`config.mk`:
```
export PLATFORM = asap7
export DESIGN_NAME = pll_lock_supervisor_flat
export DESIGN_NICKNAME = d
export VERILOG_FILES = /design/src/rtl/pll_lock_supervisor_if.sv /design/src/rtl/pll_lock_supervisor.sv /design/src/flat_wrapper.sv
export SDC_FILE = /design/constraint.sdc
export NUM_CORES = 1
export LEC_CHECK = 0
export ABC_AREA = 0
export BUFFER_PORTS_ARGS = -buffer_cell BUFx4_ASAP7_75t_R
export CAP_MARGIN = 30
export CORE_ASPECT_RATIO = 0.75
export CORE_MARGIN = 1.2
export CORE_UTILIZATION = 59
export CORNER = TC
export DETAILED_ROUTE_END_ITERATION = 10
export PLACE_DENSITY = 0.83
export RECOVER_POWER = 100
export SYNTH_ARGS = -nofsm -noshare
export SYNTH_HDL_FRONTEND = slang
export SYNTH_SLANG_ARGS = --single-unit
```
`constraint.sdc`:
```
# times in ps, capacitances in fF
create_clock -name clkin -period 399 [get_ports clkin]
set_input_delay 39.9 -clock clkin [delete_from_list [all_inputs] [get_ports clkin]]
set_output_delay 39.9 -clock clkin [all_outputs]
set_load 2 [all_outputs]
```
`src/rtl/pll_lock_supervisor_if.sv`:
```
// ---------------------------------------------------------------------------
// pll_lock_supervisor_if
// Purpose : groups the PLL supervision signals that pass between the
//           supervisor and the rPLL wrapper / downstream reset logic.
// Signals :
//   pll_lock     - rPLL LOCK, asynchronous to clkin
//   force_relock - single-cycle request to restart the lock sequence
//   pll_reset    - drives rPLL RESET
//   sys_rst      - active-high reset request for the PLL output domains
//   ready        - high only while the PLL is qualified and running
//   fault        - high only in the sticky fault state
//   retry_cnt    - failed lock attempts since the last lock or force_relock
//   relock_cnt   - saturating count of automatic relocks from RUN
// Modports:
//   master - the supervisor (reads lock/request, drives status)
//   slave  - the environment (drives lock/request, reads status)
// ---------------------------------------------------------------------------
interface pll_lock_supervisor_if #(
  parameter int MAX_RETRIES = 3
);
  localparam int RETRY_W = $clog2(MAX_RETRIES + 1);

  logic               pll_lock;
  logic               force_relock;
  logic               pll_reset;
  logic               sys_rst;
  logic               ready;
  logic               fault;
  logic [RETRY_W-1:0] retry_cnt;
  logic [7:0]         relock_cnt;

  modport master (
    input  pll_lock,
    input  force_relock,
    output pll_reset,
    output sys_rst,
    output ready,
    output fault,
    output retry_cnt,
    output relock_cnt
  );

  modport slave (
    output pll_lock,
    output force_relock,
    input  pll_reset,
    input  sys_rst,
    input  ready,
    input  fault,
    input  retry_cnt,
    input  relock_cnt
  );
endinterface

```
`src/rtl/pll_lock_supervisor.sv`:
```
// ---------------------------------------------------------------------------
// pll_lock_supervisor
// Purpose : sequences the Gowin rPLL after power-up, synchronises its LOCK
//           output, qualifies lock as stable and only then releases the
//           reset request for logic on the PLL output clocks. Lock timeouts
//           are retried a bounded number of times before a sticky fault.
// Ports   :
//   clkin  - PLL reference clock, the only clock of this block
//   rst    - asynchronous active-high reset
//   sup_if - pll_lock_supervisor_if.master (lock input, relock request,
//            pll_reset / sys_rst / ready / fault / retry_cnt / relock_cnt)
// Config  : define PLL_SUP_AUTORELOCK_EN to restart the sequence on lock
//           loss in RUN (counted in relock_cnt); without it lock loss in
//           RUN is a fault and relock_cnt is constant zero.
// ---------------------------------------------------------------------------
module pll_lock_supervisor #(
  parameter int RESET_CYCLES  = 16,
  parameter int LOCK_TIMEOUT  = 65536,
  parameter int STABLE_CYCLES = 1024,
  parameter int MAX_RETRIES   = 3
) (
  input  logic                    clkin,
  input  logic                    rst,
  pll_lock_supervisor_if.master   sup_if
);

  // One shared counter must hold the largest terminal count of any state.
  localparam int CNT_MAX_A = (RESET_CYCLES > LOCK_TIMEOUT) ? RESET_CYCLES : LOCK_TIMEOUT;
  localparam int CNT_MAX   = (CNT_MAX_A > STABLE_CYCLES) ? CNT_MAX_A : STABLE_CYCLES;
  localparam int CNT_W     = $clog2(CNT_MAX + 1);
  localparam int RETRY_W   = $clog2(MAX_RETRIES + 1);

  localparam logic [CNT_W-1:0]   RESET_LAST   = CNT_W'(RESET_CYCLES - 1);
  localparam logic [CNT_W-1:0]   TIMEOUT_LAST = CNT_W'(LOCK_TIMEOUT - 1);
  localparam logic [CNT_W-1:0]   STABLE_LAST  = CNT_W'(STABLE_CYCLES - 1);
  localparam logic [RETRY_W-1:0] RETRY_LIMIT  = RETRY_W'(MAX_RETRIES);

  typedef enum logic [2:0] {
    ST_PLL_RST   = 3'd0,
    ST_WAIT_LOCK = 3'd1,
    ST_STABLE    = 3'd2,
    ST_RUN       = 3'd3,
    ST_FAULT     = 3'd4
  } state_t;

  state_t             r_state;
  state_t             w_stateNext;
  logic [CNT_W-1:0]   r_cnt;
  logic [CNT_W-1:0]   w_cntNext;
  logic [RETRY_W-1:0] r_retryCnt;
  logic [RETRY_W-1:0] w_retryNext;
  logic [RETRY_W-1:0] w_retryInc;
  logic               r_sync1;
  logic               r_lockS;

  // Two-flop synchroniser for the asynchronous LOCK pin; r_lockS is the
  // only copy of lock the FSM ever looks at.
  always_ff @(posedge clkin or posedge rst) begin
    if (rst) begin
      r_sync1 <= 1'b0;
      r_lockS <= 1'b0;
    end else begin
      r_sync1 <= sup_if.pll_lock;
      r_lockS <= r_sync1;
    end
  end

  // State, shared counter and retry count all advance together from the
  // next-state logic below.
  always_ff @(posedge clkin or posedge rst) begin
    if (rst) begin
      r_state    <= ST_PLL_RST;
      r_cnt      <= '0;
      r_retryCnt <= '0;
    end else begin
      r_state    <= w_stateNext;
      r_cnt      <= w_cntNext;
      r_retryCnt <= w_retryNext;
    end
  end

  assign w_retryInc = r_retryCnt + RETRY_W'(1);

`ifdef PLL_SUP_AUTORELOCK_EN
  logic       w_relockBump;
  logic [7:0] r_relockCnt;

  // Relock events saturate rather than wrap so a flapping PLL never looks
  // healthier than it is; only rst clears the count.
  always_ff @(posedge clkin or posedge rst) begin
    if (rst) begin
      r_relockCnt <= 8'd0;
    end else if (w_relockBump && (r_relockCnt != 8'hFF)) begin
      r_relockCnt <= r_relockCnt + 8'd1;
    end
  end

  assign sup_if.relock_cnt = r_relockCnt;
`else
  assign sup_if.relock_cnt = 8'd0;
`endif

  // Next-state logic. force_relock overrides everything, including the
  // STABLE->RUN completion in the same cycle. Each state leaves on its own
  // terminal count, so the shared counter never wraps.
  always_comb begin
    w_stateNext = r_state;
    w_cntNext   = r_cnt;
    w_retryNext = r_retryCnt;
`ifdef PLL_SUP_AUTORELOCK_EN
    w_relockBump = 1'b0;
`endif
    if (sup_if.force_relock) begin
      w_stateNext = ST_PLL_RST;
      w_cntNext   = '0;
      w_retryNext = '0;
    end else begin
      case (r_state)
        ST_PLL_RST: begin
          if (r_cnt == RESET_LAST) begin
            w_stateNext = ST_WAIT_LOCK;
            w_cntNext   = '0;
          end else begin
            w_cntNext = r_cnt + CNT_W'(1);
          end
        end
        ST_WAIT_LOCK: begin
          if (r_lockS) begin
            w_stateNext = ST_STABLE;
            w_cntNext   = '0;
          end else if (r_cnt == TIMEOUT_LAST) begin
            w_cntNext   = '0;
            w_retryNext = w_retryInc;
            w_stateNext = (w_retryInc == RETRY_LIMIT) ? ST_FAULT : ST_PLL_RST;
          end else begin
            w_cntNext = r_cnt + CNT_W'(1);
          end
        end
        ST_STABLE: begin
          // A single low sample sends us back to WAIT_LOCK with a fresh
          // timeout; it is not counted as a failed attempt.
          if (!r_lockS) begin
            w_stateNext = ST_WAIT_LOCK;
            w_cntNext   = '0;
          end else if (r_cnt == STABLE_LAST) begin
            w_stateNext = ST_RUN;
            w_cntNext   = '0;
            w_retryNext = '0;
          end else begin
            w_cntNext = r_cnt + CNT_W'(1);
          end
        end
        ST_RUN: begin
          if (!r_lockS) begin
            w_cntNext = '0;
`ifdef PLL_SUP_AUTORELOCK_EN
            w_stateNext  = ST_PLL_RST;
            w_retryNext  = '0;
            w_relockBump = 1'b1;
`else
            w_stateNext = ST_FAULT;
`endif
          end
        end
        ST_FAULT: begin
          w_stateNext = ST_FAULT;
        end
        default: begin
          w_stateNext = ST_PLL_RST;
          w_cntNext   = '0;
        end
      endcase
    end
  end

  // Moore outputs straight from the state register; in reset the state is
  // PLL_RST so sys_rst is held asserted asynchronously.
  assign sup_if.pll_reset = (r_state == ST_PLL_RST) || (r_state == ST_FAULT);
  assign sup_if.sys_rst   = (r_state != ST_RUN);
  assign sup_if.ready     = (r_state == ST_RUN);
  assign sup_if.fault     = (r_state == ST_FAULT);
  assign sup_if.retry_cnt = r_retryCnt;

endmodule

```
`src/flat_wrapper.sv`:
```
// flat-port wrapper written by rule: the top's interface ports become plain ports
module pll_lock_supervisor_flat 
#(
  parameter int RESET_CYCLES  = 16,
  parameter int LOCK_TIMEOUT  = 65536,
  parameter int STABLE_CYCLES = 1024,
  parameter int MAX_RETRIES   = 3
)
  (clkin, rst, sup_if_pll_lock, sup_if_force_relock, sup_if_pll_reset, sup_if_sys_rst, sup_if_ready, sup_if_fault, sup_if_retry_cnt, sup_if_relock_cnt);
  pll_lock_supervisor_if #(.MAX_RETRIES(MAX_RETRIES)) sup_if_i ();
  input  logic clkin;
  input  logic rst;
  input wire logic [$bits(sup_if_i.pll_lock)-1:0] sup_if_pll_lock;
  input wire logic [$bits(sup_if_i.force_relock)-1:0] sup_if_force_relock;
  output wire logic [$bits(sup_if_i.pll_reset)-1:0] sup_if_pll_reset;
  output wire logic [$bits(sup_if_i.sys_rst)-1:0] sup_if_sys_rst;
  output wire logic [$bits(sup_if_i.ready)-1:0] sup_if_ready;
  output wire logic [$bits(sup_if_i.fault)-1:0] sup_if_fault;
  output wire logic [$bits(sup_if_i.retry_cnt)-1:0] sup_if_retry_cnt;
  output wire logic [$bits(sup_if_i.relock_cnt)-1:0] sup_if_relock_cnt;
  assign sup_if_i.pll_lock = sup_if_pll_lock;
  assign sup_if_i.force_relock = sup_if_force_relock;
  assign sup_if_pll_reset = sup_if_i.pll_reset;
  assign sup_if_sys_rst = sup_if_i.sys_rst;
  assign sup_if_ready = sup_if_i.ready;
  assign sup_if_fault = sup_if_i.fault;
  assign sup_if_retry_cnt = sup_if_i.retry_cnt;
  assign sup_if_relock_cnt = sup_if_i.relock_cnt;
  pll_lock_supervisor #(.RESET_CYCLES(RESET_CYCLES), .LOCK_TIMEOUT(LOCK_TIMEOUT), .STABLE_CYCLES(STABLE_CYCLES), .MAX_RETRIES(MAX_RETRIES)) u_core (.clkin(clkin), .rst(rst), .sup_if(sup_if_i));
endmodule
```
==> results of run 1 <==
-- power by group through the flow --
stage | Sequential, W | Clock, W | Combinational (W)
2_1_floorplan | 0.0000609 | 0 | 0.0000726
3_3_place_gp | 0.0000642 | 0 | 0.0000755
3_5_place_dp | 0.0000644 | 0 | 0.0000766
4_1_cts | 0.0000626 | 0.0000381 | 0.0000771
5_1_grt | 0.0000631 | 0.0000403 | 0.0000821
6_report | 0.0000626 | 0.0000377 | 0.0000774
-- kinds of logic after synthesis --
family	Yosys count	synth area share (%)
simple gates	73	29.6
compound gates	37	19.7
buf+inv	36	9.83
flops	24	39.1
xor+xnor	2	1.38
other cells	2	0.376
-- final timing paths --
kind,slack (ps),cells past startpoint,to,start
min reg2reg,46,1,u_core.r_lockS,u_core.r_sync1
min in group asynchronous,43,2,u_core.r_cnt[12],rst
max reg2reg,37,5,u_core.r_cnt[10],u_core.r_cnt[2]
min,8,2,u_core.r_sync1,sup_if_pll_lock
max in group asynchronous,322,2,u_core.r_state[0],rst
max,37,5,u_core.r_cnt[10],u_core.r_cnt[2]
-- synthesized netlist by cell type, drive strengths merged, types with 5 or more instances --
cell and n:
NOR2 11, DFFASRHQN 24, INV 19, BUF 17
NAND2 5, AND2 9, AO32 5, AND3 13
OA211 6, AO21 8, OR3 12, OR4 11
OAI21 6, AND4 5
-- through the flow --
step / hold slack [ps] / std cells
2_1_floorplan: 29.5 / 204
3_3_place_gp: 47.4 / 237
3_5_place_dp: 47.9 / 237
4_1_cts: 6.87 / 242
5_1_grt: 4.26 / 242
6_report: 8.15 / 242
-- cell type report --
| cell class | instances | area, um2 |
|---|---|---|
| Clock buffer | 4 | 0.394 |
| Sequential cell | 24 | 9.10 |
| Tie cell | 32 | 1.40 |
| Multi-Input combinational cell | 112 | 11.8 |
| Fill cell | 196 | 10.9 |
| Timing Repair Buffer | 13 | 1.25 |
| Inverter | 19 | 0.831 |
| Tap cell | 38 | 1.11 |
-- worst reg2reg max path, delay by kind of cell (launching register included) --
kind,cells,stage delay [ps]
and+or+nand+nor,3,175
DFF,1,81
AOI/OAI and AO/OA,2,105
-- flip-flops by register name (all words and copies together), names as in the netlist --
register	cells
u_core.sup_if.retry_cnt	2
u_core.r_sync1	1
u_core.r_cnt	17
u_core.r_lockS	1
u_core.r_state	3
-- routing by layer --
layer  routed length [um]  global-route usage (%)  part of all wire (%)  vias to the layer above
M6                      0                       0                     0                        0
M4                     48                    2.60                    11                        6
M2                    165                    16.8                    39                      928
M5                      5                   0.701                   1.2                        0
M3                    201                    14.2                    48                      117
M1                      -                       -                     -                      638
M7                      0                       0                     0                        -
-- repair_timing --
action                     CTS  global route
setup endpoints to repair    0             0
hold buffers                 1             0
setup buffers                0             0
hold endpoints to repair     1             0
==> reports/results.ini, run 1 <==
[run_status]
outcome = finished, final reports clean

[yosys]
yosys-top-cells-area = DFFASRHQNx1 (39%), AND3x1 (4.9%), OR4x1 (4.8%)
synth.yosys.warnings = 1
syn_area_um2 = 23.3
ys_seq_elements = 24
synthCells = 174
yosysTopAreaCellShare_pct = 39.1
syn_avg_cell_area_um2 = 0.134
ys.flop_type = DFFASRHQNx1
synth_top_area_cell = DFFASRHQNx1
synthDistinctLibCells = 29
async_flop_share_pct = 100
ys_seq_area_share_pct = 39.1

[sta]
slew_headroom_pct = 37.3
fin_worst_skew_ps = 6.15
rsz0062_at_grt = false
setup_viol = 0
fmax_mhz = 2770
tightestPinTransition_ps = 201
post-route-period-util_pct = 90.6
layout_setup_ws_ps = 37.4
hold_violations = 0
min_period_ps = 362
maxSlewViolCount = 0
setup_tns_ps = 0

[critical_path]
cpMaxStageDelayCell = DFFASRHQNx1
path_max_fanout = 13
cp.buffers_inverters = 0
end_kind = flop
crit_required_ps = 447
worst_path_dominant_cell_family = simple AND/OR/NAND/NOR gates
slowest_delay_ps = 81
setup.worst_path.start_class = flop
crit_arrival_ps = 409
path_cells = OR4x1 -> OR3x1 -> OA211x2 -> OR4x1 -> OA211x2
path_class = reg -> reg

[power]
power.internal_w = 0.000105
power_density_nw_per_um2 = 6860
clockPowerShare_pct = 21.2
seqPwrFrac_pct = 35.2
p_leak_nw = 18.5
comb_power_share_pct = 43.6
vdd_drop_max_uv = 3300
totalPowerFinal_w = 0.000178
power_switching_w = 0.0000728
p_sw_share_pct = 41.0

[routing]
ant_nets = 0
wl_per_cell_um = 1.74
drc_errors = 0
first_pass_iters = 4
drt_iter0_markers = 54
via_per_inst = 6.98
vias = 1689
totalWireLength_um = 420

[finish]
final_cell_mix = DFFASRHQNx1 (24), TIEHIx1 (24), INVx1 (19)
final_area_um2 = 25.9
antennaDiodeCount = 0
fin_util_pct = 70.3
fin_nets = 209
drive_gt1_share_pct = 21.1
syn2layout_area_growth_pct = 11.2

[job]
cap_violations = 0

[worst_hold_path]
hp-class = in -> reg

[global_route]
grt_pass1_vias = 1532
grt_pass1_wl_um = 684
grt_max_degree = 25
overflow = 0
track_usage_pct = 7.03

[cts]
cts_resized = 0
htreeDepth = 1
clockBufferDepth = 2
cts_buffers = 3
clk_pin_slew_worst_paths_ps = 40
clk_latency_ps = 51
root_buffer = BUFx2
cts_tree = done
cts_sinks = 24

[floorplan]
die_y_um = 7.84
num_rows = 19
fp.dieW_um = 9.65
core_um2 = 36.8
die-area_um2 = 75.7
ioPinCount = 18
start_util_pct = 63.2

[placed_design]
gp_congestion = 0.534
io_buffer_count = 9
postPlaceCellArea_um2 = 25.4
dp_hpwl_um = 322
post-place-ws_ps = 43.6

No activity file was read; power rests on OpenSTA's default activity.
==> run 2, diff against run 1 <==
clock period = 345 ps   (was 399 ps; I/O delays follow)
==> reports/results.ini, run 2 (synthesized netlist as in run 1, its figures left out) <==
[finish]
antennaDiodeCount = 0  ; unchanged
final_cell_mix = DFFASRHQNx1 (24), TIEHIx1 (24), INVx1 (19)
fin_nets = 220  ; +5.3%
top_register = u_core.r_cnt
largest_register_ff_count = 17  ; unchanged
drive_gt1_share_pct = 25.1  ; +4.0 points
fin_util_pct = 72.8  ; +2.5 points
syn2layout_area_growth_pct = 15.2
final_area_um2 = 26.8  ; +3.6%

[cts]
clockBufferDepth = 2  ; unchanged
cts_sinks = 24  ; unchanged
clk_latency_ps = 50  ; about the same
root_buffer = BUFx2
cts_buffers = 3  ; unchanged
clk_pin_slew_worst_paths_ps = 40  ; about the same
cts_tree = done
cts_resized = 0  ; unchanged
htreeDepth = 1  ; unchanged

[routing]
wl_per_cell_um = 1.68  ; -3.0%
drc_errors = 0  ; unchanged
via_per_inst = 6.92  ; -0.78%
drt_iter0_markers = 39  ; -28%
vias = 1752  ; +3.7%
ant_nets = 0  ; unchanged
totalWireLength_um = 426  ; +1.4%
first_pass_iters = 4  ; unchanged

[sta]
tightestPinTransition_ps = 204  ; +3.08 ps
fmax_mhz = 2950  ; +6.5%
rsz0062_at_grt = false
post-route-period-util_pct = 98.4  ; +7.8 points
setup_viol = 0  ; unchanged
maxSlewViolCount = 0  ; unchanged
min_period_ps = 339  ; -22.2 ps
hold_violations = 0  ; unchanged
setup_tns_ps = 0  ; unchanged
whs_ps = 18.7  ; +10.5 ps
fin_worst_skew_ps = 5.19  ; -0.957 ps
slew_headroom_pct = 36.3  ; -0.96 points

[critical_path]
reg2reg_from = u_core.r_cnt[13]
path_class = reg -> reg
crit_required_ps = 394  ; -53 ps
end_kind = flop
path_max_fanout = 8  ; -5
crit_arrival_ps = 388  ; -21 ps
worstSetupStartpoint = u_core.r_cnt[13]
setup.worst_path.start_class = flop

[global_route]
grt_pass1_wl_um = 709  ; +3.7%
track_usage_pct = 7.30  ; +0.27 points
grt_pass1_vias = 1584  ; +3.4%
grt_max_degree = 25  ; unchanged
m2_usage_pct = 17.0  ; +0.24 points
grtUsagem4_pct = 2.49  ; -0.11 points
grt.busiest_layer = M2
grt_util_m3_pct = 14.9  ; +0.73 points
overflow = 0  ; unchanged

[floorplan]
die-area_um2 = 75.7  ; unchanged
fp.dieW_um = 9.65  ; unchanged
core_um2 = 36.8  ; unchanged
die_y_um = 7.84  ; unchanged
start_util_pct = 63.2  ; unchanged
ioPinCount = 18  ; unchanged
num_rows = 19  ; unchanged

[power]
power_density_nw_per_um2 = 7840  ; +14%
totalPowerFinal_w = 0.000210  ; +18%
p_leak_nw = 20.5  ; +10%
vdd_drop_max_uv = 2820  ; -14%

[worst_hold_path]
hp-start = sup_if_pll_lock
hp-class = in -> reg

[placed_design]
gp_congestion = 0.538  ; +0.77%
io_buffer_count = 9  ; unchanged
postPlaceCellArea_um2 = 26.2  ; +3.1%
dp_hpwl_um = 329  ; +2.1%

[run_status]
outcome = finished, final reports clean

[job]
cap_violations = 0  ; unchanged

[run 2: changes by cell type in the layout (fill, tap and decap cells not counted)]
cell,delta
BUFx2,+2
BUFx3,+9
[run 2: path summary, 6_finish.rpt]
path                            slack (ps)          endpoint  cells after the start
min in group asynchronous               37   u_core.r_cnt[3]                      2
worst min register to register          46    u_core.r_lockS                      1
worst max register to register           6   u_core.r_cnt[6]                      6
worst max-delay path                     6   u_core.r_cnt[6]                      6
max in group asynchronous              273  u_core.r_cnt[11]                      2
worst min-delay path                    19    u_core.r_sync1                      3
[run 2: repair_timing]
action / 4_1_cts / 5_1_grt
setup endpoints to repair: 0 / 6
hold buffers: 1 / 1
setup buffers: 0 / 1
hold endpoints to repair: 1 / 1
[run 2: cell type report]
| class | count | area [um2] |
|---|---|---|
| clock buffers | 4 | 0.394 |
| fillers | 189 | 10.0 |
| inverters | 19 | 0.831 |
| multi-input cells | 112 | 11.8 |
| flip-flops and latches | 24 | 9.10 |
| well taps | 38 | 1.11 |
| tie cells | 32 | 1.40 |
| repair buffers | 24 | 2.19 |
[run 2: routing by layer]
metal	wire, um	part of all wire [%]
M5	5	1.2
M7	0	0
M3	211	50
M4	53	12
M6	0	0
M2	155	36
[run 2: worst max-delay path, stage by stage, from the launching register on]
cell	delay (ps)
DFFASRHQNx1	75
OR4x1	54
OR4x1	51
OA211x2	41
OR4x1	59
BUFx3	34
AND2x2	22
[run 2: power breakdown]
part	switching, W	internal (W)	leakage, nW
logic	0.0000520	0.0000439	16.5
registers	0.00000862	0.0000626	3.54
clock network	0.0000243	0.0000187	0.443
total	0.0000850	0.000125	20.5
[run 2: stage by stage]
stage / cells / worst slack (ps)
after global routing: 253 / 0.415
after CTS: 251 / 7.96
after detailed placement: 246 / 13.9
after floorplan: 204 / 15.4
final: 253 / 5.60
after global placement: 246 / 19.2
==> run 3, diff against run 2 <==
BUFFER_PORTS_ARGS = -buffer_cell BUFx2_ASAP7_75t_R   (was -buffer_cell BUFx4_ASAP7_75t_R)
==> reports/results.ini, run 3 (synthesized netlist as in run 1, its figures left out) <==
[finish]
fin_nets = 217  ; -1.4%
nFillCells = 192  ; +1.6%
final_cell_mix = DFFASRHQNx1 (24), TIEHIx1 (24), INVx1 (19)
drive_gt1_share_pct = 24.1  ; -1.1 points
antennaDiodeCount = 0  ; unchanged
top_register = u_core.r_cnt
multi_input_area_um2 = 11.8  ; unchanged
seq_area_um2 = 9.10  ; unchanged
largest_register_ff_count = 17  ; unchanged
syn2layout_area_growth_pct = 12.5

[critical_path]
crit_required_ps = 393  ; about the same
path_class = reg -> reg
cp_common_cell = OR4x1
path_cells = OR4x1 -> OR3x1 -> OA211x2 -> OR4x1 -> BUFx3 -> AND3x1
crit_arrival_ps = 379  ; -9 ps
worstSetupStartpoint = u_core.r_cnt[5]
reg2reg_from = u_core.r_cnt[5]
cp.buffers_inverters = 1  ; unchanged
path_max_fanout = 9  ; +1
worst_path_dominant_cell_family = simple AND/OR/NAND/NOR gates
end_kind = flop
cpMaxStageDelayCell = DFFASRHQNx1
slowest_delay_ps = 81  ; +6 ps
setup.worst_path.start_class = flop

[power]
power_switching_w = 0.0000862  ; +1.4%
clockPowerShare_pct = 18.1  ; -2.4 points
vdd_drop_max_uv = 2600  ; -7.9%
power_density_nw_per_um2 = 7570  ; -3.5%
power.internal_w = 0.000112  ; -11%
p_leak_nw = 19.1  ; -6.8%
seqPwrFrac_pct = 36.4  ; +2.5 points
p_sw_share_pct = 43.5  ; +3.1 points
comb_power_share_pct = 45.5  ; -0.2 points

[floorplan]
ioPinCount = 18  ; unchanged
start_util_pct = 63.2  ; unchanged
core_um2 = 36.8  ; unchanged
die-area_um2 = 75.7  ; unchanged
num_rows = 19  ; unchanged
fp.dieW_um = 9.65  ; unchanged
die_y_um = 7.84  ; unchanged

[routing]
drc_errors = 0  ; unchanged
wl_per_cell_um = 1.80  ; +6.7%
via_per_inst = 7.10  ; +2.5%
vias = 1774  ; +1.3%
totalWireLength_um = 449  ; +5.4%
ant_nets = 0  ; unchanged
first_pass_iters = 4  ; unchanged
drt_iter0_markers = 43  ; +10%

[cts]
cts_tree = done
clk_pin_slew_worst_paths_ps = 44  ; +4 ps
clockBufferDepth = 2  ; unchanged
postCtsSetupBuffers = 0  ; unchanged
cts_buffers = 3  ; unchanged
htreeDepth = 1  ; unchanged
clk_latency_ps = 52  ; +2 ps
root_buffer = BUFx2
cts_sinks = 24  ; unchanged

[sta]
hold_violations = 0  ; unchanged
layout_setup_ws_ps = 14.1  ; +8.45 ps
rsz0062_at_grt = false
post-route-period-util_pct = 95.9  ; -2.5 points
min_period_ps = 331  ; -8.45 ps
maxSlewViolCount = 0  ; unchanged
slew_headroom_pct = 36.9  ; +0.58 points
fmax_mhz = 3020  ; +2.6%
whs_ps = 8.99  ; -9.71 ps
setup_tns_ps = 0  ; unchanged
tightestPinTransition_ps = 202  ; -1.85 ps
fin_worst_skew_ps = 6.90  ; +1.71 ps
setup_viol = 0  ; unchanged

[global_route]
grt_pass1_wl_um = 743  ; +4.8%
track_usage_pct = 7.80  ; +0.50 points
grt_pass1_vias = 1611  ; +1.7%
grt_max_degree = 25  ; unchanged
overflow = 0  ; unchanged

[worst_hold_path]
hp-start = sup_if_pll_lock
hp-class = in -> reg

[placed_design]
gp_congestion = 0.589  ; +9.4%
dp_hpwl_um = 353  ; +7.5%
post-place-ws_ps = 22.4  ; +8.44 ps
io_buffer_count = 9  ; unchanged

[job]
cap_violations = 0  ; unchanged

[run_status]
outcome = finished, final reports clean

run 3: cell types whose count changed in the layout (fill, tap and decap cells not counted), sizes merged:
| cell | delta |
|---|---|
| BUF | -4 |
| INV | +1 |
run 3: worst min-delay path, stage by stage:
cell   delay, ps
BUFx2         15
BUFx2         17
BUFx2         17
run 3: area by class of cell:
type,count,area share [%]
clock inverters,1,0.278
repair buffers,21,6.34
clock buffers,3,0.835
multi-input cells,112,45.1
inverters,19,3.17
well taps,38,4.23
flip-flops and latches,24,34.7
tie cells,32,5.34
run 3: final timing paths:
check / slack [ps] / to / cells after the start
worst max-delay path: 14 / u_core.r_cnt[16] / 6
worst min-delay path: 9 / u_core.r_sync1 / 3
worst max register to register: 14 / u_core.r_cnt[16] / 6
worst min register to register: 52 / u_core.r_lockS / 1
max in group asynchronous: 281 / u_core.r_cnt[16] / 2
min in group asynchronous: 27 / u_core.r_cnt[5] / 2
run 3: routing by layer:
layer,track usage [%],wire [um],up-vias
M1,-,-,654
M2,17.2,160,970
M3,16.4,225,136
M4,3.21,57,14
M5,1.17,6,0
M6,0,0,0
M7,0,0,-
run 3: metrics by stage:
step / instance area, um2 / cells / util, % / total power (W)
6_report: 26.2 / 250 / 71.1 / 0.000198
5_1_grt: 26.2 / 250 / 71.1 / 0.000207
4_1_cts: 26.2 / 250 / 71.2 / 0.000198
3_5_place_dp: 25.8 / 244 / 70.0 / 0.000163
3_3_place_gp: 25.8 / 244 / 70.0 / 0.000161
2_1_floorplan: 24.6 / 204 / - / 0.000154
run 3: power groups by stage:
stage | registers [W] | logic [W] | clock network (W)
final | 0.0000721 | 0.0000902 | 0.0000359
after global routing | 0.0000728 | 0.0000947 | 0.0000390
after CTS | 0.0000720 | 0.0000892 | 0.0000370
after detailed placement | 0.0000741 | 0.0000885 | 0
after global placement | 0.0000737 | 0.0000875 | 0
after floorplan | 0.0000705 | 0.0000840 | 0
run 3: repair_timing:
action | in CTS | in global routing
hold buffers | 2 | 0
setup endpoints to repair | 0 | 0
gates resized for setup | 0 | 0
hold endpoints to repair | 1 | 0
